This design was run with modified .lib files in place of the original ASAP7 PDK's. Gate delays, capacitances and power were changed (see the excerpt below), so these are not the results of the original ASAP7. The PDK's .lef, .gds and wire RC files are unchanged.

[src/rtl/cpu_pkg.sv]
// Shared fetch-stage definitions: machine width, default vectors and the
// sequencer state encoding.
package cpu_pkg;

  localparam int XLEN = 32;

  localparam logic [XLEN-1:0] DEF_RESET_VECTOR = 32'h0000_0000;
  localparam logic [XLEN-1:0] DEF_EXC_VECTOR   = 32'h0000_0080;
  localparam logic [XLEN-1:0] DEF_PC_STEP      = 32'd4;

  typedef enum logic [1:0] {
    S_BOOT  = 2'd0,
    S_FETCH = 2'd1,
    S_ISSUE = 2'd2
  } seq_state_t;

endpackage

[src/rtl/pc_sequencer_if.sv]
// Fetch-side bundle: instruction-memory req/ack channel plus the
// valid/stall channel towards decode. The master is the sequencer.
interface pc_sequencer_if;
  import cpu_pkg::*;

  logic            imem_req;
  logic [XLEN-1:0] imem_addr;
  logic            imem_ack;
  logic [XLEN-1:0] imem_rdata;
  logic            instr_valid;
  logic [XLEN-1:0] instr;
  logic [XLEN-1:0] instr_pc;
  logic            stall;

  modport master (
    output imem_req,
    output imem_addr,
    input  imem_ack,
    input  imem_rdata,
    output instr_valid,
    output instr,
    output instr_pc,
    input  stall
  );

  modport slave (
    input  imem_req,
    input  imem_addr,
    output imem_ack,
    output imem_rdata,
    input  instr_valid,
    input  instr,
    input  instr_pc,
    output stall
  );

endinterface

[src/rtl/pc_sequencer_redirect_arb.sv]
// Redirect arbiter: picks exception over branch and turns a misaligned
// branch target into an exception to EXC_VECTOR. Purely combinational.
module redirect_arb
  import cpu_pkg::*;
#(
  parameter logic [XLEN-1:0] EXC_VECTOR = DEF_EXC_VECTOR
) (
  input  logic            exc_req,
  input  logic            branch_taken,
  input  logic [XLEN-1:0] branch_target,
  output logic            redir_valid,
  output logic            redir_exc,
  output logic [XLEN-1:0] redir_target,
  output logic            fault
);

  logic misaligned;

  assign misaligned = (branch_target[1:0] != 2'b00);

  // Priority select; an explicit exception suppresses the branch entirely,
  // so a misaligned target only faults when the branch actually wins.
  always_comb begin
    redir_valid  = 1'b0;
    redir_exc    = 1'b0;
    redir_target = '0;
    fault        = 1'b0;
    if (exc_req) begin
      redir_valid  = 1'b1;
      redir_exc    = 1'b1;
      redir_target = EXC_VECTOR;
    end else if (branch_taken) begin
      redir_valid = 1'b1;
      if (misaligned) begin
        redir_exc    = 1'b1;
        redir_target = EXC_VECTOR;
        fault        = 1'b1;
      end else begin
        redir_target = branch_target;
      end
    end
  end

endmodule

[src/rtl/pc_sequencer.sv]
// Fetch-stage PC sequencer: owns the shadow PC, mirrors every update to the
// external PC register, runs the imem req/ack handshake and hands fetched
// words to decode. Redirects during an outstanding fetch squash its data.
module pc_sequencer
  import cpu_pkg::*;
#(
  parameter logic [XLEN-1:0] RESET_VECTOR = DEF_RESET_VECTOR,
  parameter logic [XLEN-1:0] EXC_VECTOR   = DEF_EXC_VECTOR,
  parameter logic [XLEN-1:0] PC_STEP      = DEF_PC_STEP
) (
  input  logic            clk,
  input  logic            reset_n,
  pc_sequencer_if.master  bus,
  output logic [XLEN-1:0] pc_d,
  output logic            pc_we,
  input  logic            branch_taken,
  input  logic [XLEN-1:0] branch_target,
  input  logic            exc_req,
  output logic            fault
);

  seq_state_t      state_reg;
  logic [XLEN-1:0] pc_shadow_reg;
  logic [XLEN-1:0] pc_d_reg;
  logic            pc_we_reg;
  logic            imem_req_reg;
  logic            instr_valid_reg;
  logic [XLEN-1:0] instr_reg;
  logic [XLEN-1:0] instr_pc_reg;
  logic            fault_reg;
  logic            kill_reg;
  logic            pend_exc_reg;
  logic [XLEN-1:0] pend_target_reg;

  logic            redir_valid;
  logic            redir_exc;
  logic [XLEN-1:0] redir_target;
  logic            arb_fault;

  logic            take_new;
  logic [XLEN-1:0] merged_target;
  logic            merged_exc;

  redirect_arb #(
    .EXC_VECTOR (EXC_VECTOR)
  ) u_arb (
    .exc_req       (exc_req),
    .branch_taken  (branch_taken),
    .branch_target (branch_target),
    .redir_valid   (redir_valid),
    .redir_exc     (redir_exc),
    .redir_target  (redir_target),
    .fault         (arb_fault)
  );

  // Combine a new redirect with one already pending on the current fetch:
  // a pending exception is only displaced by another exception.
  always_comb begin
    take_new      = redir_valid && (redir_exc || !(kill_reg && pend_exc_reg));
    merged_target = take_new ? redir_target : pend_target_reg;
    merged_exc    = take_new ? redir_exc : pend_exc_reg;
  end

  assign bus.imem_req    = imem_req_reg;
  assign bus.imem_addr   = pc_shadow_reg;
  assign bus.instr_valid = instr_valid_reg;
  assign bus.instr       = instr_reg;
  assign bus.instr_pc    = instr_pc_reg;
  assign pc_d            = pc_d_reg;
  assign pc_we           = pc_we_reg;
  assign fault           = fault_reg;

  // Sequencer FSM with all outputs registered; pc_we and fault are pulses.
  always_ff @(posedge clk) begin
    if (!reset_n) begin
      state_reg       <= S_BOOT;
      pc_shadow_reg   <= RESET_VECTOR;
      pc_d_reg        <= '0;
      pc_we_reg       <= 1'b0;
      imem_req_reg    <= 1'b0;
      instr_valid_reg <= 1'b0;
      instr_reg       <= '0;
      instr_pc_reg    <= '0;
      fault_reg       <= 1'b0;
      kill_reg        <= 1'b0;
      pend_exc_reg    <= 1'b0;
      pend_target_reg <= '0;
    end else begin
      pc_we_reg <= 1'b0;
      fault_reg <= 1'b0;
      if (state_reg != S_BOOT) begin
        fault_reg <= arb_fault;
      end

      case (state_reg)
        S_BOOT: begin
          pc_shadow_reg <= RESET_VECTOR;
          pc_d_reg      <= RESET_VECTOR;
          pc_we_reg     <= 1'b1;
          imem_req_reg  <= 1'b1;
          state_reg     <= S_FETCH;
        end

        S_FETCH: begin
          if (imem_req_reg) begin
            if (bus.imem_ack) begin
              imem_req_reg <= 1'b0;
              if (kill_reg || redir_valid) begin
                // Squashed response: restart at the redirect target after
                // a one-cycle request gap.
                pc_shadow_reg <= merged_target;
                pc_d_reg      <= merged_target;
                pc_we_reg     <= 1'b1;
                kill_reg      <= 1'b0;
                pend_exc_reg  <= 1'b0;
              end else begin
                instr_reg       <= bus.imem_rdata;
                instr_pc_reg    <= pc_shadow_reg;
                instr_valid_reg <= 1'b1;
                state_reg       <= S_ISSUE;
              end
            end else if (redir_valid) begin
              // Address must stay stable until ack, so just remember it.
              kill_reg        <= 1'b1;
              pend_target_reg <= merged_target;
              pend_exc_reg    <= merged_exc;
            end
          end else begin
            // Gap cycle after a squash: nothing outstanding, redirect now.
            imem_req_reg <= 1'b1;
            if (redir_valid) begin
              pc_shadow_reg <= redir_target;
              pc_d_reg      <= redir_target;
              pc_we_reg     <= 1'b1;
            end
          end
        end

        S_ISSUE: begin
          if (redir_valid) begin
            pc_shadow_reg   <= redir_target;
            pc_d_reg        <= redir_target;
            pc_we_reg       <= 1'b1;
            instr_valid_reg <= 1'b0;
            imem_req_reg    <= 1'b1;
            state_reg       <= S_FETCH;
          end else if (!bus.stall) begin
            pc_shadow_reg   <= pc_shadow_reg + PC_STEP;
            pc_d_reg        <= pc_shadow_reg + PC_STEP;
            pc_we_reg       <= 1'b1;
            instr_valid_reg <= 1'b0;
            imem_req_reg    <= 1'b1;
            state_reg       <= S_FETCH;
          end
        end

        default: begin
          state_reg <= S_BOOT;
        end
      endcase
    end
  end

endmodule

[src/flat_wrapper.sv]
// flat-port wrapper written by rule: the top's interface ports become plain ports
module pc_sequencer_flat import cpu_pkg::*;
#(
  parameter logic [XLEN-1:0] RESET_VECTOR = DEF_RESET_VECTOR,
  parameter logic [XLEN-1:0] EXC_VECTOR   = DEF_EXC_VECTOR,
  parameter logic [XLEN-1:0] PC_STEP      = DEF_PC_STEP
)
  (clk, reset_n, pc_d, pc_we, branch_taken, branch_target, exc_req, fault, bus_imem_req, bus_imem_addr, bus_imem_ack, bus_imem_rdata, bus_instr_valid, bus_instr, bus_instr_pc, bus_stall);
  pc_sequencer_if bus_i ();
  input  logic clk;
  input  logic reset_n;
  output logic [XLEN-1:0] pc_d;
  output logic pc_we;
  input  logic branch_taken;
  input  logic [XLEN-1:0] branch_target;
  input  logic exc_req;
  output logic fault;
  output wire logic [$bits(bus_i.imem_req)-1:0] bus_imem_req;
  output wire logic [$bits(bus_i.imem_addr)-1:0] bus_imem_addr;
  input wire logic [$bits(bus_i.imem_ack)-1:0] bus_imem_ack;
  input wire logic [$bits(bus_i.imem_rdata)-1:0] bus_imem_rdata;
  output wire logic [$bits(bus_i.instr_valid)-1:0] bus_instr_valid;
  output wire logic [$bits(bus_i.instr)-1:0] bus_instr;
  output wire logic [$bits(bus_i.instr_pc)-1:0] bus_instr_pc;
  input wire logic [$bits(bus_i.stall)-1:0] bus_stall;
  assign bus_imem_req = bus_i.imem_req;
  assign bus_imem_addr = bus_i.imem_addr;
  assign bus_i.imem_ack = bus_imem_ack;
  assign bus_i.imem_rdata = bus_imem_rdata;
  assign bus_instr_valid = bus_i.instr_valid;
  assign bus_instr = bus_i.instr;
  assign bus_instr_pc = bus_i.instr_pc;
  assign bus_i.stall = bus_stall;
  pc_sequencer #(.RESET_VECTOR(RESET_VECTOR), .EXC_VECTOR(EXC_VECTOR), .PC_STEP(PC_STEP)) u_core (.clk(clk), .reset_n(reset_n), .bus(bus_i), .pc_d(pc_d), .pc_we(pc_we), .branch_taken(branch_taken), .branch_target(branch_target), .exc_req(exc_req), .fault(fault));
endmodule
[config.mk]
export PLATFORM = asap7
export DESIGN_NAME = pc_sequencer_flat
export DESIGN_NICKNAME = d
export VERILOG_FILES = /design/src/rtl/cpu_pkg.sv /design/src/rtl/pc_sequencer_if.sv /design/src/rtl/pc_sequencer_redirect_arb.sv /design/src/rtl/pc_sequencer.sv /design/src/flat_wrapper.sv
export SDC_FILE = /design/constraint.sdc
export NUM_CORES = 1
export LEC_CHECK = 0
export BUFFER_PORTS_ARGS = -buffer_cell BUFx2_ASAP7_75t_R
export CAP_MARGIN = 20
export CORE_MARGIN = 1.5
export CORE_UTILIZATION = 46
export CORNER = TC
export CTS_CLUSTER_SIZE = 30
export DETAILED_ROUTE_END_ITERATION = 8
export PLACE_DENSITY = 0.69
export SKIP_CTS_REPAIR_TIMING = 1
export SLEW_MARGIN = 20
export SYNTH_ARGS = -nofsm -noshare
export SYNTH_HDL_FRONTEND = slang
export SYNTH_SLANG_ARGS = --single-unit
export TC_NLDM_LIB_FILES = /design/modified/asap7sc7p5t_AO_RVT_TT_nldm_211120.lib /design/modified/asap7sc7p5t_INVBUF_RVT_TT_nldm_220122.lib /design/modified/asap7sc7p5t_OA_RVT_TT_nldm_211120.lib /design/modified/asap7sc7p5t_SIMPLE_RVT_TT_nldm_211120.lib /design/modified/asap7sc7p5t_SEQ_RVT_TT_nldm_220123.lib
export TNS_END_PERCENT = 5
[constraint.sdc]
# times in ps, capacitances in fF
create_clock -name clk -period 290 [get_ports clk]
set_clock_uncertainty 5 [all_clocks]
set_input_delay 29 -clock clk [delete_from_list [all_inputs] [get_ports clk]]
set_output_delay 29 -clock clk [all_outputs]
set_load 0.5 [all_outputs]
[asap7_excerpts/config.mk]
# From asap7/config.mk (excerpt)
# A value set with ?= is a default, which the design's own settings replace.
export DONT_USE_CELLS          = *x1p*_ASAP7* *xp*_ASAP7*
export DONT_USE_CELLS          += SDF* ICG*
export IO_PLACER_H             ?= M4
export IO_PLACER_V             ?= M5
export MIN_ROUTING_LAYER       ?= M2
export MIN_CLK_ROUTING_LAYER   ?= M4
export MAX_ROUTING_LAYER       ?= M7
[asap7_excerpts/tech.lef]
# From asap7/lef/asap7_tech_1x_201209.lef (excerpt)
LAYER M1
  TYPE ROUTING ;
  DIRECTION VERTICAL ;
  PITCH 0.036 ;
  WIDTH 0.018 ;
END M1
LAYER M2
  TYPE ROUTING ;
  DIRECTION HORIZONTAL ;
  WIDTH 0.018 ;
  PITCH 0.045 0.036 ;
END M2
LAYER M3
  TYPE ROUTING ;
  DIRECTION VERTICAL ;
  PITCH 0.036 ;
  WIDTH 0.018 ;
END M3
LAYER M4
  TYPE ROUTING ;
  DIRECTION HORIZONTAL ;
  PITCH 0.048 ;
  WIDTH 0.024 ;
END M4
LAYER M5
  TYPE ROUTING ;
  DIRECTION VERTICAL ;
  PITCH 0.048 ;
  WIDTH 0.024 ;
END M5
LAYER M6
  TYPE ROUTING ;
  DIRECTION HORIZONTAL ;
  PITCH 0.064 ;
  WIDTH 0.032 ;
END M6
LAYER M7
  TYPE ROUTING ;
  DIRECTION VERTICAL ;
  PITCH 0.064 ;
  WIDTH 0.032 ;
  TYPE ROUTING ;
  DIRECTION VERTICAL ;
END M7
# From asap7/lef/asap7sc7p5t_28_R_1x_220121a.lef (excerpt)
SITE asap7sc7p5t
  CLASS CORE ;
  SIZE 0.054 BY 0.270 ;
END asap7sc7p5t
[asap7_excerpts/setRC.tcl]
# From asap7/setRC.tcl (excerpt)
# kohm/um and fF/um, for estimates until the routed wires are extracted.
set_layer_rc -layer M2 -resistance 4.62311E-02 -capacitance 1.84542E-01
set_layer_rc -layer M3 -resistance 3.63251E-02 -capacitance 1.53955E-01
set_layer_rc -layer M4 -resistance 2.03083E-02 -capacitance 1.89434E-01
set_layer_rc -layer M5 -resistance 1.93005E-02 -capacitance 1.71593E-01
set_layer_rc -layer M6 -resistance 1.18619E-02 -capacitance 1.76146E-01
set_layer_rc -layer M7 -resistance 1.25311E-02 -capacitance 1.47030E-01
set_wire_rc -signal -resistance 3.23151E-02 -capacitance 1.73323E-01
set_wire_rc -clock -resistance 5.13971E-02 -capacitance 1.44549E-01
[asap7_excerpts/modified/cells.lib]
/* modified .lib: these are not the original PDK's values */
/* An excerpt, not the whole library; the values are the modified ones that the flow read. Cells:
   for some kinds of gate, the type with the most instances after synthesis of the first run. Some
   cells of the worst setup path after layout of the first run are included. Delay tables are given
   for some arcs of that path, cut to the rows and columns near its slews and loads. Of an arc's
   conditions, only those that set its delay on the path are kept. The other tables are samples, cut
   to their first index points. All files have the units and conditions of the first. Everything
   else is left out. */
/* /design/modified/asap7sc7p5t_AO_RVT_TT_nldm_211120.lib (modified) */
library (asap7sc7p5t_AO_RVT_TT_nldm_211120) {
  delay_model : table_lookup;
  capacitive_load_unit (1,ff);
  leakage_power_unit : "1pW";
  time_unit : "1ps";
  voltage_unit : "1V";
  input_threshold_pct_fall : 50;
  input_threshold_pct_rise : 50;
  nom_voltage : 0.7;
  output_threshold_pct_fall : 50;
  output_threshold_pct_rise : 50;
  slew_lower_threshold_pct_fall : 10;
  slew_lower_threshold_pct_rise : 10;
  slew_upper_threshold_pct_fall : 90;
  slew_upper_threshold_pct_rise : 90;
  lu_table_template (delay_template_7x7_x1) {
    variable_1 : input_net_transition;
    variable_2 : total_output_net_capacitance;
  }
  cell (AO21x1_ASAP7_75t_R) {
    area : 0.08748;
    leakage_power () {
      value : 217.186;
    }
    pin (Y) {
      direction : output;
      function : "(A1 * A2) + (B)";
      max_capacitance : 46.08;
      timing () {
        related_pin : "B";
        timing_sense : positive_unate;
        timing_type : combinational;
        when : "(!A1 * A2)";
        cell_fall (delay_template_7x7_x1) {
          index_1 ("40, 80");
          index_2 ("0.72, 1.44, 2.88");
          values ( \
            "28.6523, 31.7543, 37.0587", \
            "34.7975, 38.0434, 43.5143" \
          );
        }
      }
    }
    pin (A1) {
      direction : input;
      capacitance : 0.550465;
    }
    pin (A2) {
      direction : input;
      capacitance : 0.56432;
    }
    pin (B) {
      direction : input;
      capacitance : 0.56503;
    }
  }
  cell (AO222x2_ASAP7_75t_R) {
    area : 0.17496;
    pin (Y) {
      direction : output;
      function : "(A1 * A2) + (B1 * B2) + (C1 * C2)";
      max_capacitance : 92.16;
      timing () {
        related_pin : "B1";
        timing_sense : positive_unate;
        timing_type : combinational;
        when : "(A1 * !A2 * B2 * C1 * !C2)";
        cell_fall (delay_template_7x7_x1) {
          index_1 ("10, 20");
          index_2 ("1.44, 2.88");
          values ( \
            "42.2115, 46.5619", \
            "44.5136, 48.845" \
          );
        }
      }
    }
    pin (A1) {
      direction : input;
      capacitance : 0.542479;
    }
    pin (A2) {
      direction : input;
      capacitance : 0.509519;
    }
    pin (B1) {
      direction : input;
      capacitance : 0.538954;
    }
    pin (B2) {
      direction : input;
      capacitance : 0.494056;
    }
    pin (C1) {
      direction : input;
      capacitance : 0.583253;
    }
    pin (C2) {
      direction : input;
      capacitance : 0.540329;
    }
  }
  cell (AO22x1_ASAP7_75t_R) {
    area : 0.13122;
    pin (Y) {
      direction : output;
      function : "(A1 * A2) + (B1 * B2)";
      max_capacitance : 46.08;
      timing () {
        related_pin : "B2";
        timing_sense : positive_unate;
        timing_type : combinational;
        when : "(!A1 * A2 * B1)";
        cell_fall (delay_template_7x7_x1) {
          index_1 ("5, 10");
          index_2 ("0.72, 1.44, 2.88");
          values ( \
            "23.7906, 27.051, 32.5334", \
            "25.0744, 28.3277, 33.9554" \
          );
        }
      }
    }
    pin (A1) {
      direction : input;
      capacitance : 0.369553;
    }
    pin (A2) {
      direction : input;
      capacitance : 0.40449;
    }
    pin (B1) {
      direction : input;
      capacitance : 0.392963;
    }
    pin (B2) {
      direction : input;
      capacitance : 0.419208;
    }
  }
}
/* /design/modified/asap7sc7p5t_INVBUF_RVT_TT_nldm_220122.lib (modified) */
library (asap7sc7p5t_INVBUF_RVT_TT_nldm_211120) {
  lu_table_template (delay_template_7x7_x1) {
    variable_1 : input_net_transition;
    variable_2 : total_output_net_capacitance;
  }
  power_lut_template (power_template_7x7_x1) {
    variable_1 : input_transition_time;
    variable_2 : total_output_net_capacitance;
  }
  cell (BUFx2_ASAP7_75t_R) {
    area : 0.0729;
    leakage_power () {
      value : 255.117;
    }
    pin (Y) {
      direction : output;
      function : "A";
      max_capacitance : 92.16;
      timing () {
        related_pin : "A";
        timing_sense : positive_unate;
        timing_type : combinational;
        cell_rise (delay_template_7x7_x1) {
          index_1 ("5, 10, 20");
          index_2 ("1.44, 2.88");
          values ( \
            "11.3118, 13.5265", \
            "12.4992, 14.6674", \
            "14.6571, 16.8399" \
          );
        }
      }
      internal_power () {
        related_pin : "A";
        rise_power (power_template_7x7_x1) {
          index_1 ("5, 10, 20");
          index_2 ("1.44, 2.88, 5.76");
          values ( \
            "0.158152, 0.165715, 0.172544", \
            "0.154835, 0.16177, 0.169504", \
            "0.147931, 0.152358, 0.157324" \
          );
        }
      }
    }
    pin (A) {
      direction : input;
      capacitance : 0.454137;
    }
  }
  cell (INVx1_ASAP7_75t_R) {
    area : 0.04374;
    leakage_power () {
      value : 97.2017;
    }
    pin (Y) {
      direction : output;
      function : "!A";
      max_capacitance : 46.08;
      timing () {
        related_pin : "A";
        timing_sense : negative_unate;
        timing_type : combinational;
        cell_rise (delay_template_7x7_x1) {
          index_1 ("5, 10");
          index_2 ("0.72, 1.44");
          values ( \
            "4.48965, 6.39681", \
            "5.65458, 7.55034" \
          );
        }
      }
    }
    pin (A) {
      direction : input;
      capacitance : 0.613729;
    }
  }
}
/* /design/modified/asap7sc7p5t_OA_RVT_TT_nldm_211120.lib (modified) */
library (asap7sc7p5t_OA_RVT_TT_nldm_211120) {
  lu_table_template (delay_template_7x7_x1) {
    variable_1 : input_net_transition;
    variable_2 : total_output_net_capacitance;
  }
  power_lut_template (power_template_7x7_x1) {
    variable_1 : input_transition_time;
    variable_2 : total_output_net_capacitance;
  }
  cell (OA211x2_ASAP7_75t_R) {
    area : 0.11664;
    leakage_power () {
      value : 277.281;
    }
    pin (Y) {
      direction : output;
      function : "(A1 * B * C) + (A2 * B * C)";
      max_capacitance : 92.16;
      timing () {
        related_pin : "B";
        timing_sense : positive_unate;
        timing_type : combinational;
        when : "(A1 * A2 * C)";
        cell_fall (delay_template_7x7_x1) {
          index_1 ("10, 20");
          index_2 ("1.44, 2.88");
          values ( \
            "26.1531, 29.0235", \
            "28.4964, 31.3529" \
          );
        }
      }
      internal_power () {
        related_pin : "C";
        when : "(!A1 * A2 * B)";
        rise_power (power_template_7x7_x1) {
          index_1 ("5, 10, 20");
          index_2 ("1.44, 2.88");
          values ( \
            "0.125891, 0.130026", \
            "0.124573, 0.128801", \
            "0.123634, 0.127538" \
          );
        }
      }
    }
    pin (A1) {
      direction : input;
      capacitance : 0.458806;
    }
    pin (A2) {
      direction : input;
      capacitance : 0.485894;
    }
    pin (B) {
      direction : input;
      capacitance : 0.370183;
    }
    pin (C) {
      direction : input;
      capacitance : 0.380187;
    }
  }
}
/* /design/modified/asap7sc7p5t_SIMPLE_RVT_TT_nldm_211120.lib (modified) */
library (asap7sc7p5t_SIMPLE_RVT_TT_nldm_211120) {
  lu_table_template (delay_template_7x7_x1) {
    variable_1 : input_net_transition;
    variable_2 : total_output_net_capacitance;
  }
  cell (AND3x1_ASAP7_75t_R) {
    area : 0.08748;
    leakage_power () {
      value : 186.406;
    }
    pin (Y) {
      direction : output;
      function : "(A * B * C)";
      max_capacitance : 46.08;
      timing () {
        related_pin : "A";
        timing_sense : positive_unate;
        timing_type : combinational;
        cell_rise (delay_template_7x7_x1) {
          index_1 ("5, 10, 20");
          index_2 ("0.72, 1.44, 2.88");
          values ( \
            "14.018, 16.4388, 20.5787", \
            "14.8474, 17.2984, 21.3907", \
            "16.6817, 19.0622, 23.1949" \
          );
        }
      }
    }
    pin (A) {
      direction : input;
      capacitance : 0.55437;
    }
    pin (B) {
      direction : input;
      capacitance : 0.519834;
    }
    pin (C) {
      direction : input;
      capacitance : 0.519153;
    }
  }
  cell (NAND2x1_ASAP7_75t_R) {
    area : 0.08748;
    leakage_power () {
      value : 110.395;
    }
    pin (Y) {
      direction : output;
      function : "(!A) + (!B)";
      max_capacitance : 46.08;
      timing () {
        related_pin : "A";
        timing_sense : negative_unate;
        timing_type : combinational;
        cell_rise (delay_template_7x7_x1) {
          index_1 ("5, 10, 20");
          index_2 ("0.72, 1.44");
          values ( \
            "7.05643, 9.07208", \
            "8.2229, 10.3047", \
            "10.7105, 12.7531" \
          );
        }
      }
    }
    pin (A) {
      direction : input;
      capacitance : 0.940674;
    }
    pin (B) {
      direction : input;
      capacitance : 0.940814;
    }
  }
  cell (NOR2x1_ASAP7_75t_R) {
    area : 0.08748;
    leakage_power () {
      value : 93.5516;
    }
    pin (Y) {
      direction : output;
      function : "(!A * !B)";
      max_capacitance : 46.08;
      timing () {
        related_pin : "A";
        timing_sense : negative_unate;
        timing_type : combinational;
        cell_rise (delay_template_7x7_x1) {
          index_1 ("5, 10, 20");
          index_2 ("0.72, 1.44");
          values ( \
            "9.68598, 12.614", \
            "11.2552, 14.2064", \
            "13.7466, 17.0305" \
          );
        }
      }
    }
    pin (A) {
      direction : input;
      capacitance : 0.981333;
    }
    pin (B) {
      direction : input;
      capacitance : 0.996836;
    }
  }
  cell (OR2x2_ASAP7_75t_R) {
    area : 0.08748;
    pin (Y) {
      direction : output;
      function : "(A) + (B)";
      max_capacitance : 92.16;
      timing () {
        related_pin : "A";
        timing_sense : positive_unate;
        timing_type : combinational;
        cell_fall (delay_template_7x7_x1) {
          index_1 ("20, 40");
          index_2 ("1.44, 2.88, 5.76");
          values ( \
            "23.9971, 27.0116, 32.0156", \
            "28.0869, 31.1268, 36.1859" \
          );
        }
      }
    }
    pin (A) {
      direction : input;
      capacitance : 0.425642;
    }
    pin (B) {
      direction : input;
      capacitance : 0.437442;
    }
  }
  cell (OR3x1_ASAP7_75t_R) {
    area : 0.08748;
    leakage_power () {
      value : 84.9564;
    }
    pin (Y) {
      direction : output;
      function : "(A) + (B) + (C)";
      max_capacitance : 46.08;
    }
    pin (A) {
      direction : input;
      capacitance : 0.496868;
    }
    pin (B) {
      direction : input;
      capacitance : 0.464572;
    }
    pin (C) {
      direction : input;
      capacitance : 0.464812;
    }
  }
  cell (XNOR2x1_ASAP7_75t_R) {
    area : 0.17496;
    leakage_power () {
      value : 260.23;
    }
    pin (Y) {
      direction : output;
      function : "(A * B) + (!A * !B)";
      max_capacitance : 46.08;
      timing () {
        related_pin : "A";
        timing_sense : positive_unate;
        timing_type : combinational;
        when : "B";
        cell_rise (delay_template_7x7_x1) {
          index_1 ("5, 10");
          index_2 ("0.72, 1.44");
          values ( \
            "15.6294, 17.3914", \
            "16.7934, 18.4779" \
          );
        }
      }
    }
    pin (A) {
      direction : input;
      capacitance : 1.48917;
    }
    pin (B) {
      direction : input;
      capacitance : 1.48602;
    }
  }
}
/* /design/modified/asap7sc7p5t_SEQ_RVT_TT_nldm_220123.lib (modified) */
library (asap7sc7p5t_SEQ_RVT_TT_nldm_220123) {
  lu_table_template (delay_template_7x7) {
    variable_1 : input_net_transition;
    variable_2 : total_output_net_capacitance;
  }
  power_lut_template (passive_power_template_7x1) {
    variable_1 : input_transition_time;
  }
  cell (DFFHQNx1_ASAP7_75t_R) {
    area : 0.2916;
    leakage_power () {
      value : 277.982;
    }
    pin (QN) {
      direction : output;
      function : "IQN";
      max_capacitance : 46.08;
      timing () {
        related_pin : "CLK";
        timing_sense : non_unate;
        timing_type : rising_edge;
        cell_fall (delay_template_7x7) {
          index_1 ("5, 10");
          index_2 ("1.44, 2.88, 5.76, 11.52");
          values ( \
            "38.4781, 44.7981, 54.2421, 69.9221", \
            "39.7985, 46.1192, 55.5634, 71.2396" \
          );
        }
      }
    }
    pin (CLK) {
      direction : input;
      capacitance : 0.375041;
      internal_power () {
        when : "(!D * !QN)";
        fall_power (passive_power_template_7x1) {
          index_1 ("5, 10, 20");
          values ( \
            "0.378732, 0.376467, 0.372574" \
          );
        }
      }
    }
    pin (D) {
      direction : input;
      capacitance : 0.441469;
    }
    ff (IQN,IQNN) {
      clocked_on : "CLK";
      next_state : "!D";
    }
  }
}
# results with the modified .lib
# --- Word-level counts from Yosys, hierarchy flattened ---
# Index checks and enable logic that the tools add are counted.
classes:
  n_addsub: 1
  multipliers: 0
  n_div: 0
  order_cmp: 0
  eq_ne: 10
  shift: 0
  n_mux: 46
  n_bitwise: 4
  n_reduce_logical: 21
ops:
  columns: ["operator", "n"]
  rows:
  - ["two-way mux 32 bit", 10]
  - ["case mux 32 bit (3 select lines)", 1]
  - ["adder 32 x 3 -> 32 bit (second input constant)", 1]
  - ["two-way mux 1 bit", 26]
  - ["AND reduction 4 bit", 4]
  - ["AND reduction 5 bit", 3]
  - ["two-way mux 2 bit", 5]
  - ["nonzero test 2 bit", 5]
  - ["!= test 3 bit (second input constant)", 2]
  - ["case mux 1 bit (3 select lines)", 2]
  - ["case mux 2 bit (3 select lines)", 1]
  - ["!= test 2 x 1 -> 1 bit (second input constant)", 2]
  - ["!= test 2 bit (second input constant)", 2]
  - ["NOT 1 bit", 4]
  - ["!= test 3 x 1 -> 1 bit (second input constant)", 1]
  - ["!= test 3 x 2 -> 1 bit (second input constant)", 1]
  - ["nonzero test 3 bit", 1]
  - ["OR reduction 3 bit", 1]
  - ["equality test 2 x 1 -> 1 bit (second input constant)", 1]
  - ["equality test 2 bit (second input constant)", 1]
  - ["logical AND 1 bit", 2]
  - ["logical NOT 2 bit", 1]
  - ["logical OR 1 bit", 2]
  - ["case mux 1 bit (2 select lines)", 1]
  - ["other kinds (2)", 2]
word_totals:
  register_bits: 136
  latchBits: 0
  ram_bits: 0
  rom_bits: 0
  out_inout_bits: 132
  elab_cells: 93
  mem_count: 0

# --- Logic depth before layout (Yosys ltp) ---
# Gate-level depths: netlist of the first run.
depth:
  depth_word: 11
  ltp_mapped: 10

# --- Cells and area by module ---
# A second synthesis of the first run with hierarchy kept.
unflattened:
  cells_unflattened: 940
  area_unflattened_um2: 110.779
modules_own_cells:
  columns: ["mod", "n_inst", "cells_per_inst", "area_per_inst_um2"]
  rows:
  - ["pc_sequencer", 1, 890, 105.895]
  - ["redirect_arb", 1, 50, 4.884]

# --- Worst setup path before layout of the first run ---
# OpenSTA, ideal clock, no wires.
synth_path:
  path_kind: "register -> register"
  startpoint: "register u_core.pc_shadow_reg[5], in the netlist u_core.bus.imem_addr[5]"
  endpoint: "register u_core.pc_shadow_reg[22], in the netlist u_core.bus.imem_addr[22]"
  arrival_time_ps: 254.6
  required_ps: 281.7
  path_slack_ps: 27.1
  stages_incl_launch_ff: 9
  cell_sequence: "DFFHQNx1 > OR5x1 > OR4x1 > BUFx6f > OR3x1 > AND3x1 > OR3x1 > OA211x2 > BUFx6f"
synth_between:
  elab_chain_len: 4
synth_rtl:
  columns: ["item", "line_no", "rtl"]
  rows:
  - ["start: declaration", "pc_sequencer.sv:23", "logic [XLEN-1:0] pc_shadow_reg;"]
  - ["start signal: assignment", "pc_sequencer.sv:111", "pc_shadow_reg <= merged_target;"]
  - ["start signal: assignment", "pc_sequencer.sv:132", "pc_shadow_reg <= redir_target;"]
  - ["start signal: assignment", "pc_sequencer.sv:141", "pc_shadow_reg <= redir_target;"]
  - ["adder 32 x 3 -> 32 bit", "pc_sequencer.sv:148", "pc_shadow_reg <= pc_shadow_reg + PC_STEP;"]
  - ["two-way mux 32 bit", "pc_sequencer.sv:147", "end else if (!bus.stall) begin"]
  - ["two-way mux 32 bit", "pc_sequencer.sv:140", "if (redir_valid) begin"]
  - ["case mux 32 bit (3 select lines)", "pc_sequencer.sv:95", "case (state_reg)"]
# Every way passes these cells. The select of a mux whose other input is x is not followed.
# A chain may end at the register's enable or synchronous reset.

# --- Worst setup path in the final report of the first run ---
layout_path:
  startpoint: "register u_core.imem_req_reg, in the netlist u_core.bus.imem_req"
  endpoint: "register u_core.pc_shadow_reg[6], in the netlist u_core.bus.imem_addr[6]"
layout_between:
  elab_chain_len: 2
  word_cells_on_any_way: 6
layout_rtl:
  columns: ["item", "line_no", "rtl"]
  rows:
  - ["start: declaration", "pc_sequencer.sv:26", "logic imem_req_reg;"]
  - ["start signal: assignment", "pc_sequencer.sv:80", "imem_req_reg <= 1'b0;"]
  - ["start signal: assignment", "pc_sequencer.sv:100", "imem_req_reg <= 1'b1;"]
  - ["start signal: assignment", "pc_sequencer.sv:107", "imem_req_reg <= 1'b0;"]
  - ["!= test 3 x 1 -> 1 bit (no line) (tied with other cells)", null, null]
  - ["AND reduction 5 bit (no line) / case mux 32 bit (3 select lines) (equally long branches)", null, null]
# Several ways; a longest one is shown, not always the timed one.

# --- The excerpt's cells in the synthesized netlist of the first run ---
synth_cells_by_type:
  columns: ["cell", "n", "total_area_um2"]
  rows:
  - ["BUFx2", 200, 14.580]
  - ["INVx1", 137, 5.992]
  - ["DFFHQNx1", 136, 39.658]
  - ["AO21x1", 123, 10.760]
  - ["OA211x2", 105, 12.247]
  - ["AND3x1", 31, 2.712]
  - ["OR3x1", 24, 2.100]
  - ["NAND2x1", 18, 1.575]
  - ["NOR2x1", 16, 1.400]
  - ["OR2x2", 13, 1.137]
  - ["AO222x2", 2, 0.350]
  - ["AO22x1", 2, 0.262]
  - ["XNOR2x1", 1, 0.175]
  - ["types not in the excerpt (20)", 139, 15.848]
  - ["all cells", 947, 108.796]

# --- Worst setup path after layout of the first run, arc by arc ---
# Loads are pin plus wire capacitance. Wire resistance can move a delay away from a plain table lookup.
layout_path_start:
  path_kind: "register -> register"
  launch_clk_at_ps: 49.4
layout_arcs:
  columns: ["cell", "pins", "edges", "wire_delay_in_ps", "in_slew_ps", "fanout", "load_fF", "cell_delay_ps", "t_out_ps"]
  rows:
  - ["DFFHQNx1", "CLK to QN", "rise to fall", 0.0, 8.8, 5, 3.45, 47.6, 96.9]
  - ["OR2x2", "A to Y", "fall to fall", 0.2, 30.0, 1, 0.50, 24.1, 121.2]
  - ["AO22x1", "B2 to Y", "fall to fall", 0.0, 7.3, 3, 2.72, 32.5, 153.8]
  - ["AO22x1", "A2 to Y", "fall to fall", 0.3, 24.6, 9, 7.32, 52.5, 206.5]
  - ["AO21x1", "B to Y", "fall to fall", 0.5, 56.7, 2, 1.22, 33.4, 240.4]
  - ["AO222x2", "B1 to Y", "fall to fall", 0.1, 14.3, 1, 0.56, 40.6, 281.0]
  - ["OA211x2", "B to Y", "fall to fall", 0.0, 12.5, 1, 0.47, 24.8, 305.9]
layout_path_end:
  arrival_time_ps: 305.9
  required_ps: 329.0
  path_slack_ps: 23.1

# results with the modified .lib
==> reports/summary.txt, run 1 <==
status - finished, final reports clean
Slew Viols, Final - 0
WP buf/inv - 0
M2 WL - 1070 um
nets@finish - 1095
Detailed Route WL - 2670 um
DP Worst Slack - 28.5 ps
syn_nets - 1017
PnR Total Power - 1.07 mW
CP endpoint kind - register
Die X - 18.4 um
ranking of synthesized cells by area - DFFHQNx1 (36%), BUFx2 (13%), OA211x2 (11%), AO21x1 (9.9%), INVx1 (5.5%)
global route overflow - 0
Register Area - 39.7 um2
sequential share of the synthesized area - 36.5%
layout cell share with drive strength beyond 1 - 46.4%
Core Area - 232 um2
Rows - 56
setup ws final - 23.1 ps
maximum vdd drop - 4.54 mV
FFs w/ async S/R, synth - 0%
Crit-path slowest cell - AO22x1
I/O Pins - 202
Relative slew margins - 65.1%
vias in the first global route - 7479
CTS Buf Count - 17
Crit Path Class - register to register
routability cong. - 0.542
power per cell area - 8760 mW/mm2
Worst-Skew Late Latency - 52 ps
WL M4 - 283 um
CTS HTree Levels - 4
Synth Flop Type - DFFHQNx1
Worst Hold Path Cells - 3
Register-to-Register Path Depth - 6
Synth top area share - 36.5%
Lkg Pwr - 204 nW
clk slew on worst S/H paths - 10 ps
initial DRC count - 208
FILL cells - 1246
Max-Cap Viols - 0
CTS Buffer Depth - 2
f_max - 3.75 GHz
synth unique cells - 33
finished layout cell area - 122 um2
cell count after synthesis - 947
CTS Sinks - 136
synth warn - 1
worst path cell trace - OR2x2, AO22x1, AO22x1, AO21x1, AO222x2, OA211x2
Mean Syn Cell Area - 0.115 um2
Largest stage delay, worst path - 52 ps
Worst EP required - 329 ps
DRT Pass-1 Iters - 4
top routing layer in use - M5
worst slew pin tran - 112 ps
cell with the most instances after synthesis - BUFx2
Final min period - 267 ps
root buf cell - BUFx4
CTS tree - built
Multi-input gate area - 48.0 um2
first-pass GRT wire length - 3970 um
WP depth - 6
DIE HEIGHT - 18.4 um
Setup-failing EPs final - 0
DR vias/cell - 7.43
Initial Util - 46.9%
Post-Synthesis Cell Area - 109 um2
Core Util, Final - 52.6%
Tcrit/Tclk final - 92.1%
ANT nets after route - 0
flops & latches, synth - 136
Antenna Cells - 0
CP arrival - 306 ps
DP Area - 114 um2
setup TNS - 0 ps
Yosys top cell by area - DFFHQNx1
final hold vios - 0
crit-path leading delay family - compound AO/OA/AOI/OAI gates
Final HPWL DP - 1910 um
largest net degree at the start of global routing - 67
DIE AREA - 338 um2
DR vias - 8532
Hold Crit Class - input port to register
Commonest cells post-synth - BUFx2 (200), INVx1 (137), DFFHQNx1 (136)
GR Util All Layers - 8.99%
CP dominant cell by count - AO22x1
Crit Path Max Fanout - 9
RSZ-0062 raised after global routing - false
Avg WL per Cell - 2.32 um
Port Buf Inserts - 201
Critical Path Start Type - register
routed length on M3 - 1200 um
drt drc - 0
Area Overhead vs Synth - 12.2%
layout by cell type (no fill, tap or decap), types with 4 or more instances in the layout:
cell | netlist | final
BUFx2 | 200 | 237
OR2x2 | 13 | 13
OA211x2 | 105 | 105
NAND2x1 | 18 | 18
OAI21x1 | 5 | 5
AO32x1 | 15 | 15
AO221x1 | 14 | 14
AO21x1 | 123 | 123
OR3x1 | 24 | 24
BUFx10 | 0 | 16
NOR2x1 | 16 | 16
OR5x1 | 4 | 4
AND3x1 | 31 | 31
INVx2 | 1 | 5
DFFHQNx1 | 136 | 136
BUFx3 | 3 | 29
AOI21x1 | 7 | 7
OR4x1 | 11 | 11
OA21x2 | 46 | 46
AND2x2 | 13 | 13
AO33x2 | 4 | 4
INVx1 | 137 | 137
per-stage QoR:
step                hold slack [ps]  instances
floorplan                      36.7        947
CTS                           -6.29       1116
global placement               39.1       1085
detailed placement             39.2       1085
global route                 0.0550       1149
finish                        0.690       1149
worst paths after layout:
check | startpoint | slack, ps | to
setup / recovery | u_core.bus.imem_req$_SDFFE_PN0P_ | 23 | u_core.bus.imem_addr[6]$_SDFFE_PN0P_
hold / removal | bus_stall | 0.7 | u_core.state_reg[1]$_SDFFE_PN0P_
setup reg to reg | u_core.bus.imem_req$_SDFFE_PN0P_ | 23 | u_core.bus.imem_addr[6]$_SDFFE_PN0P_
hold reg to reg | u_core.pend_target_reg[1]$_SDFFE_PN0P_ | 39 | u_core.pend_target_reg[1]$_SDFFE_PN0P_
power breakdown:
group / internal (mW) / switching [mW]
clock: 0.325 / 0.191
combinational: 0.0671 / 0.0873
sequential: 0.389 / 0.00961
per-layer routing:
layer	GRT usage, %	up-vias
M6	0	0
M2	22.0	4503
M4	3.01	130
M5	3.07	0
M3	16.2	615
M1	-	3284
M7	0	-
tightest hold or removal path, stage by stage:
cell and delay (ps):
BUFx2 12, NAND2x1 9, AOI211x1 15
area by class of cell:
class | count | area share [%]
flip-flops and latches | 136 | 32.5
clock inverters | 5 | 0.251
well taps | 112 | 2.68
repair buffers | 264 | 16.2
clock buffers | 26 | 4.16
multi-input cells | 468 | 39.3
inverters | 138 | 4.96
cell families after synthesis:
kind of cell / after synthesis / synth area share, %
XOR/XNOR: 2 / 0.308
AND/OR/NAND/NOR: 136 / 11.4
AO/OA/AOI/OAI: 330 / 32.4
buffers and inverters: 343 / 19.5
flip-flops: 136 / 36.5
Power figures use the tool's default switching activity.
==> inputs of run 2 (changes only) <==
SKIP_CTS_REPAIR_TIMING = unset   (was 1)
SLEW_MARGIN = unset   (was 20)
clock period = 270 ps   (was 290 ps; I/O delays follow)
# results with the modified .lib
==> reports/summary.txt, run 2 (synthesis results as in run 1) <==
Hold Crit Class - input port to register
worst r2r src - u_core.state_reg[1]$_SDFFE_PN0P_
finished layout cell area - 124 um2
Post-CTS Setup Bufs - 0
vias in the first global route - 7770
Largest stage delay, worst path - 51 ps
Worst-Skew Late Latency - 51 ps
Final HPWL DP - 1910 um
RSZ-0062 raised after global routing - false
most common cell after layout, fill and taps aside - BUFx2
commonest cells after routing, fill and taps aside - BUFx2 (252), INVx1 (137), DFFHQNx1 (136)
ANT nets after route - 0
routed length on M3 - 1210 um
WP buf/inv - 3
P_sw - 0.343 mW
Area Overhead vs Synth - 14.2%
worst slew pin tran - 168 ps
Tcrit/Tclk final - 104%
Lkg Pwr - 210 nW
WL M4 - 263 um
Core Util, Final - 53.6%
failing checks - negative setup slack
final hold vios - 0
f_max - 3.57 GHz
DR vias/cell - 7.38
Multi-input gate area - 48.0 um2
crit-path leading delay family - buffers and inverters
DRT Pass-1 Iters - 4
CP arrival - 314 ps
DR vias - 8666
DP Area - 115 um2
Sw Share - 29.1%
Register Area - 39.7 um2
initial DRC count - 289
maximum vdd drop - 3.51 mV
DP Worst Slack - 9.18 ps
Crit-path slowest cell - DFFHQNx1
Worst EP required - 303 ps
P_int - 0.835 mW
Initial Util - 46.9%
layout cell share with drive strength beyond 1 - 47.7%
clk slew on worst S/H paths - 10 ps
Crit Path Max Fanout - 81
drt drc - 0
DIE AREA - 338 um2
status - finished with violations
CTS Buffer Depth - 2
DIE HEIGHT - 18.4 um
I/O Pins - 202
logic gate share of total power - 14.5%
GR Util All Layers - 9.23%
Critical Path Start Type - register
CTS Buf Count - 17
Antenna Cells - 0
Hold Path Origin - bus_imem_rdata[0]
crit path from - u_core.state_reg[1]$_SDFFE_PN0P_
power per cell area - 9480 mW/mm2
setup ws final - -10.4 ps
root buf cell - BUFx4
CTS HTree Levels - 4
Relative slew margins - 47.4%
M2 WL - 1080 um
Port Buf Inserts - 201
Avg WL per Cell - 2.28 um
Crit Path Class - register to register
Core Area - 232 um2
worst path cell trace - BUFx3, AND3x1, BUFx6f, NAND2x1, BUFx4, OA211x2
largest net degree at the start of global routing - 82
Rows - 56
nets@finish - 1119
Die X - 18.4 um
Slew Viols, Final - 0
Max-Cap Viols - 0
CTS Sinks - 136
Setup-failing EPs final - 30
routability cong. - 0.537
Clock Power Share - 49.1%
FILL cells - 1260
Detailed Route WL - 2670 um
register share of total power - 36.3%
Final min period - 280 ps
CP endpoint kind - register
first-pass GRT wire length - 4090 um
CTS tree - built
global route overflow - 0
[run 2: cell count changes in the layout (fill, tap and decap cells not counted), sizes merged]
| cell | change |
|---|---|
| BUF | +19 |
| INV | +6 |
[run 2: path summary, 6_finish.rpt]
path                                                                to  slack (ps)  depth (start not counted)
worst max-delay path                 u_core.bus.instr[18]$_SDFFE_PN0P_         -10                          6
worst min-delay path                  u_core.bus.instr[0]$_SDFFE_PN0P_           3                          3
worst max register to register       u_core.bus.instr[18]$_SDFFE_PN0P_         -10                          6
worst min register to register  u_core.pend_target_reg[0]$_SDFFE_PN0P_          40                          2
[run 2: area by class of cell]
| class | instances | area share [%] |
|---|---|---|
| clock buffer | 21 | 3.74 |
| clock inverter | 11 | 0.810 |
| inverter | 138 | 4.87 |
| multi-input combinational | 468 | 38.6 |
| sequential | 136 | 31.9 |
| tap | 112 | 2.63 |
| timing repair buffer | 288 | 17.4 |
[run 2: power groups by stage]
stage,combinational (mW),clock (mW),sequential [mW]
6_report,0.171,0.578,0.428
5_1_grt,0.182,0.603,0.428
4_1_cts,0.168,0.586,0.428
3_5_place_dp,0.159,0,0.436
3_3_place_gp,0.159,0,0.436
2_1_floorplan,0.123,0,0.435
[run 2: worst register-to-register path: cells and delay by family, from the launching register on]
family | cells | stage delay [ps]
simple gates | 2 | 91
buf+inv | 3 | 70
compound gates | 1 | 50
flops | 1 | 51
[run 2: what timing repair did]
action                                  CTS  global route
endpoints found under the setup margin    0            14
gates resized for setup                   0             2
endpoints found under the hold margin    34            17
hold buffers                             34            17
[run 2: layer usage]
metal / vias to the layer above / global-route usage (%) / part of all wire [%]
M1: 3332 / - / -
M2: 4581 / 22.5 / 40
M3: 629 / 16.7 / 45
M4: 124 / 2.94 / 9.8
M5: 0 / 3.20 / 4.6
M6: 0 / 0 / 0
M7: - / 0 / 0
[run 2: metrics by stage]
| step | hold slack [ps] | total power, mW | std cells | TNS [ps] |
|---|---|---|---|---|
| after floorplan | 34.7 | 0.558 | 947 | 0 |
| after global placement | 39.1 | 0.595 | 1091 | 0 |
| final | 3.39 | 1.18 | 1174 | -234 |
| after CTS | 1.02 | 1.18 | 1157 | 0 |
| after global routing | 0.152 | 1.21 | 1174 | 0 |
| after detailed placement | 39.3 | 0.596 | 1091 | 0 |
==> inputs of run 3 (changes only) <==
MAX_ROUTING_LAYER = M5   (was unset)
REMOVE_ABC_BUFFERS = 1   (was unset)
# results with the modified .lib
==> reports/summary.txt, run 3 (synthesis results as in run 1) <==
Relative slew margins - 69.0%
M2 WL - 1140 um
routed length on M3 - 1170 um
worst slew pin tran - 99.2 ps
Sw Share - 29.8%
Crit Path Max Fanout - 7
Multi-input gate area - 48.0 um2
Setup-failing EPs final - 0
CP endpoint kind - register
clk slew on worst S/H paths - 9 ps
CTS Buffer Depth - 2
Min-Delay Endpoint - u_core.state_reg[1]$_SDFFE_PN0P_
CTS tree - built
finished layout cell area - 123 um2
Crit Path Class - register to register
Top Usage Layer GRT - M2
Lkg Pwr - 208 nW
drt drc - 0
RSZ-0062 raised after global routing - false
worst r2r src - u_core.bus.imem_addr[5]$_SDFFE_PN0P_
Area Overhead vs Synth - 12.9%
CP arrival - 292 ps
Die X - 18.4 um
crit-path leading delay family - simple AND/OR/NAND/NOR gates
Post-CTS Setup Bufs - 0
root buf cell - BUFx4
Clock Power Share - 46.7%
Crit Reg-Reg Endpoint - u_core.bus.imem_addr[22]$_SDFFE_PN0P_
Antenna Cells - 0
Register Area - 39.7 um2
DRT Pass-1 Iters - 4
nets@finish - 1104
DIE AREA - 338 um2
Rows - 56
WP buf/inv - 0
most common cell after layout, fill and taps aside - BUFx2
DIE HEIGHT - 18.4 um
Crit-path slowest cell - OR5x1
M3 usage - 16.8%
DR vias/cell - 7.39
Slew Viols, Final - 0
I/O Pins - 202
ANT nets after route - 0
DP Area - 115 um2
M4 GRT Util - 2.48%
Final min period - 254 ps
vias in the first global route - 7663
Final HPWL DP - 1920 um
FILL cells - 1250
worst path cell trace - OR5x1, OR4x1, OR3x1, AND3x1, OR3x1, OA211x2
maximum vdd drop - 3.18 mV
P_int - 0.786 mW
GR Util All Layers - 12.3%
largest net degree at the start of global routing - 69
setup ws final - 16.0 ps
power per cell area - 9130 mW/mm2
FF-to-FF setup slack - 16 ps
register share of total power - 38.2%
setup TNS - 0 ps
Tcrit/Tclk final - 94.1%
Largest stage delay, worst path - 48 ps
Detailed Route WL - 2700 um
Avg WL per Cell - 2.33 um
first-pass GRT wire length - 4170 um
CTS HTree Levels - 4
DP Worst Slack - 19.5 ps
CTS Buf Count - 17
initial DRC count - 316
commonest cells after routing, fill and taps aside - BUFx2 (236), INVx1 (137), DFFHQNx1 (136)
f_max - 3.94 GHz
Critical Path Start Type - register
Max-Cap Viols - 0
P_sw - 0.335 mW
global route overflow - 0
Core Area - 232 um2
Initial Util - 46.9%
DR vias - 8560
CTS Sinks - 136
Port Buf Inserts - 201
Worst-Skew Late Latency - 50 ps
final hold vios - 0
status - finished, final reports clean
M2 Use GR - 23.8%
logic gate share of total power - 15.1%
Hold Path Origin - bus_stall
routability cong. - 0.579
Register-to-Register Path Depth - 6
WL M4 - 259 um
layout cell share with drive strength beyond 1 - 46.8%
Hold Crit Class - input port to register
Worst EP required - 308 ps
Worst Hold Path Cells - 3
CP dominant cell by count - OR3x1
==> run 3: per-stage QoR <==
step | std cells | utilization (%) | hold WS, ps | power [mW]
after global placement | 1092 | 49.7 | 39.0 | 0.597
after CTS | 1156 | 52.9 | 0.746 | 1.13
after floorplan | 742 | - | 21.5 | 0.522
after global routing | 1158 | 53.0 | 0.397 | 1.15
after detailed placement | 1092 | 49.7 | 38.9 | 0.597
final | 1158 | 53.0 | 1.92 | 1.12
==> run 3: how the worst max path moves through the flow <==
stage	depth (start not counted)	startpoint	to	slack (ps)
after detailed placement	7	branch_target[0]	u_core.bus.imem_addr[17]$_SDFFE_PN0P_	20
after floorplan	4	u_core.state_reg[0]$_SDFFE_PN0P_	u_core.bus.instr[0]$_SDFFE_PN0P_	-104
final	6	u_core.bus.imem_addr[5]$_SDFFE_PN0P_	u_core.bus.imem_addr[22]$_SDFFE_PN0P_	16
after CTS	6	u_core.bus.imem_addr[5]$_SDFFE_PN0P_	u_core.bus.imem_addr[22]$_SDFFE_PN0P_	16
after global placement	7	branch_target[0]	u_core.bus.imem_addr[15]$_SDFFE_PN0P_	21
after global routing	6	u_core.pend_exc_reg$_SDFFE_PN0P_	u_core.bus.imem_addr[17]$_SDFFE_PN0P_	10
==> run 3: power groups by stage <==
stage / Sequential [mW] / Clock, mW / Combinational (mW)
2_1_floorplan: 0.436 / 0 / 0.0853
3_3_place_gp: 0.436 / 0 / 0.161
3_5_place_dp: 0.436 / 0 / 0.161
4_1_cts: 0.428 / 0.530 / 0.169
5_1_grt: 0.429 / 0.547 / 0.179
6_report: 0.428 / 0.524 / 0.169
==> run 3: repair_timing <==
| action | 4_1_cts | 5_1_grt |
|---|---|---|
| resized for setup | 0 | 0 |
| hold buffers | 33 | 2 |
| endpoints found under the hold margin | 33 | 2 |
==> run 3: worst register-to-register path, delay by kind of cell (launching register included) <==
kind | cells | stage delay (ps)
AOI/OAI and AO/OA | 1 | 24
and+or+nand+nor | 5 | 174
DFF | 1 | 45
==> run 3: area by class of cell <==
class	instances	share of cell area (%)
Clock buffer	19	3.26
Sequential cell	136	32.3
Clock inverter	12	0.807
Inverter	138	4.93
Multi-Input combinational cell	468	39.0
Timing Repair Buffer	273	17.0
Tap cell	112	2.66
==> run 3: metal layers <==
layer	vias to the layer above	part of all wire, %
M5	0	4.6
M6	0	0
M7	-	0
M3	578	43
M1	3301	-
M4	114	9.6
M2	4567	42
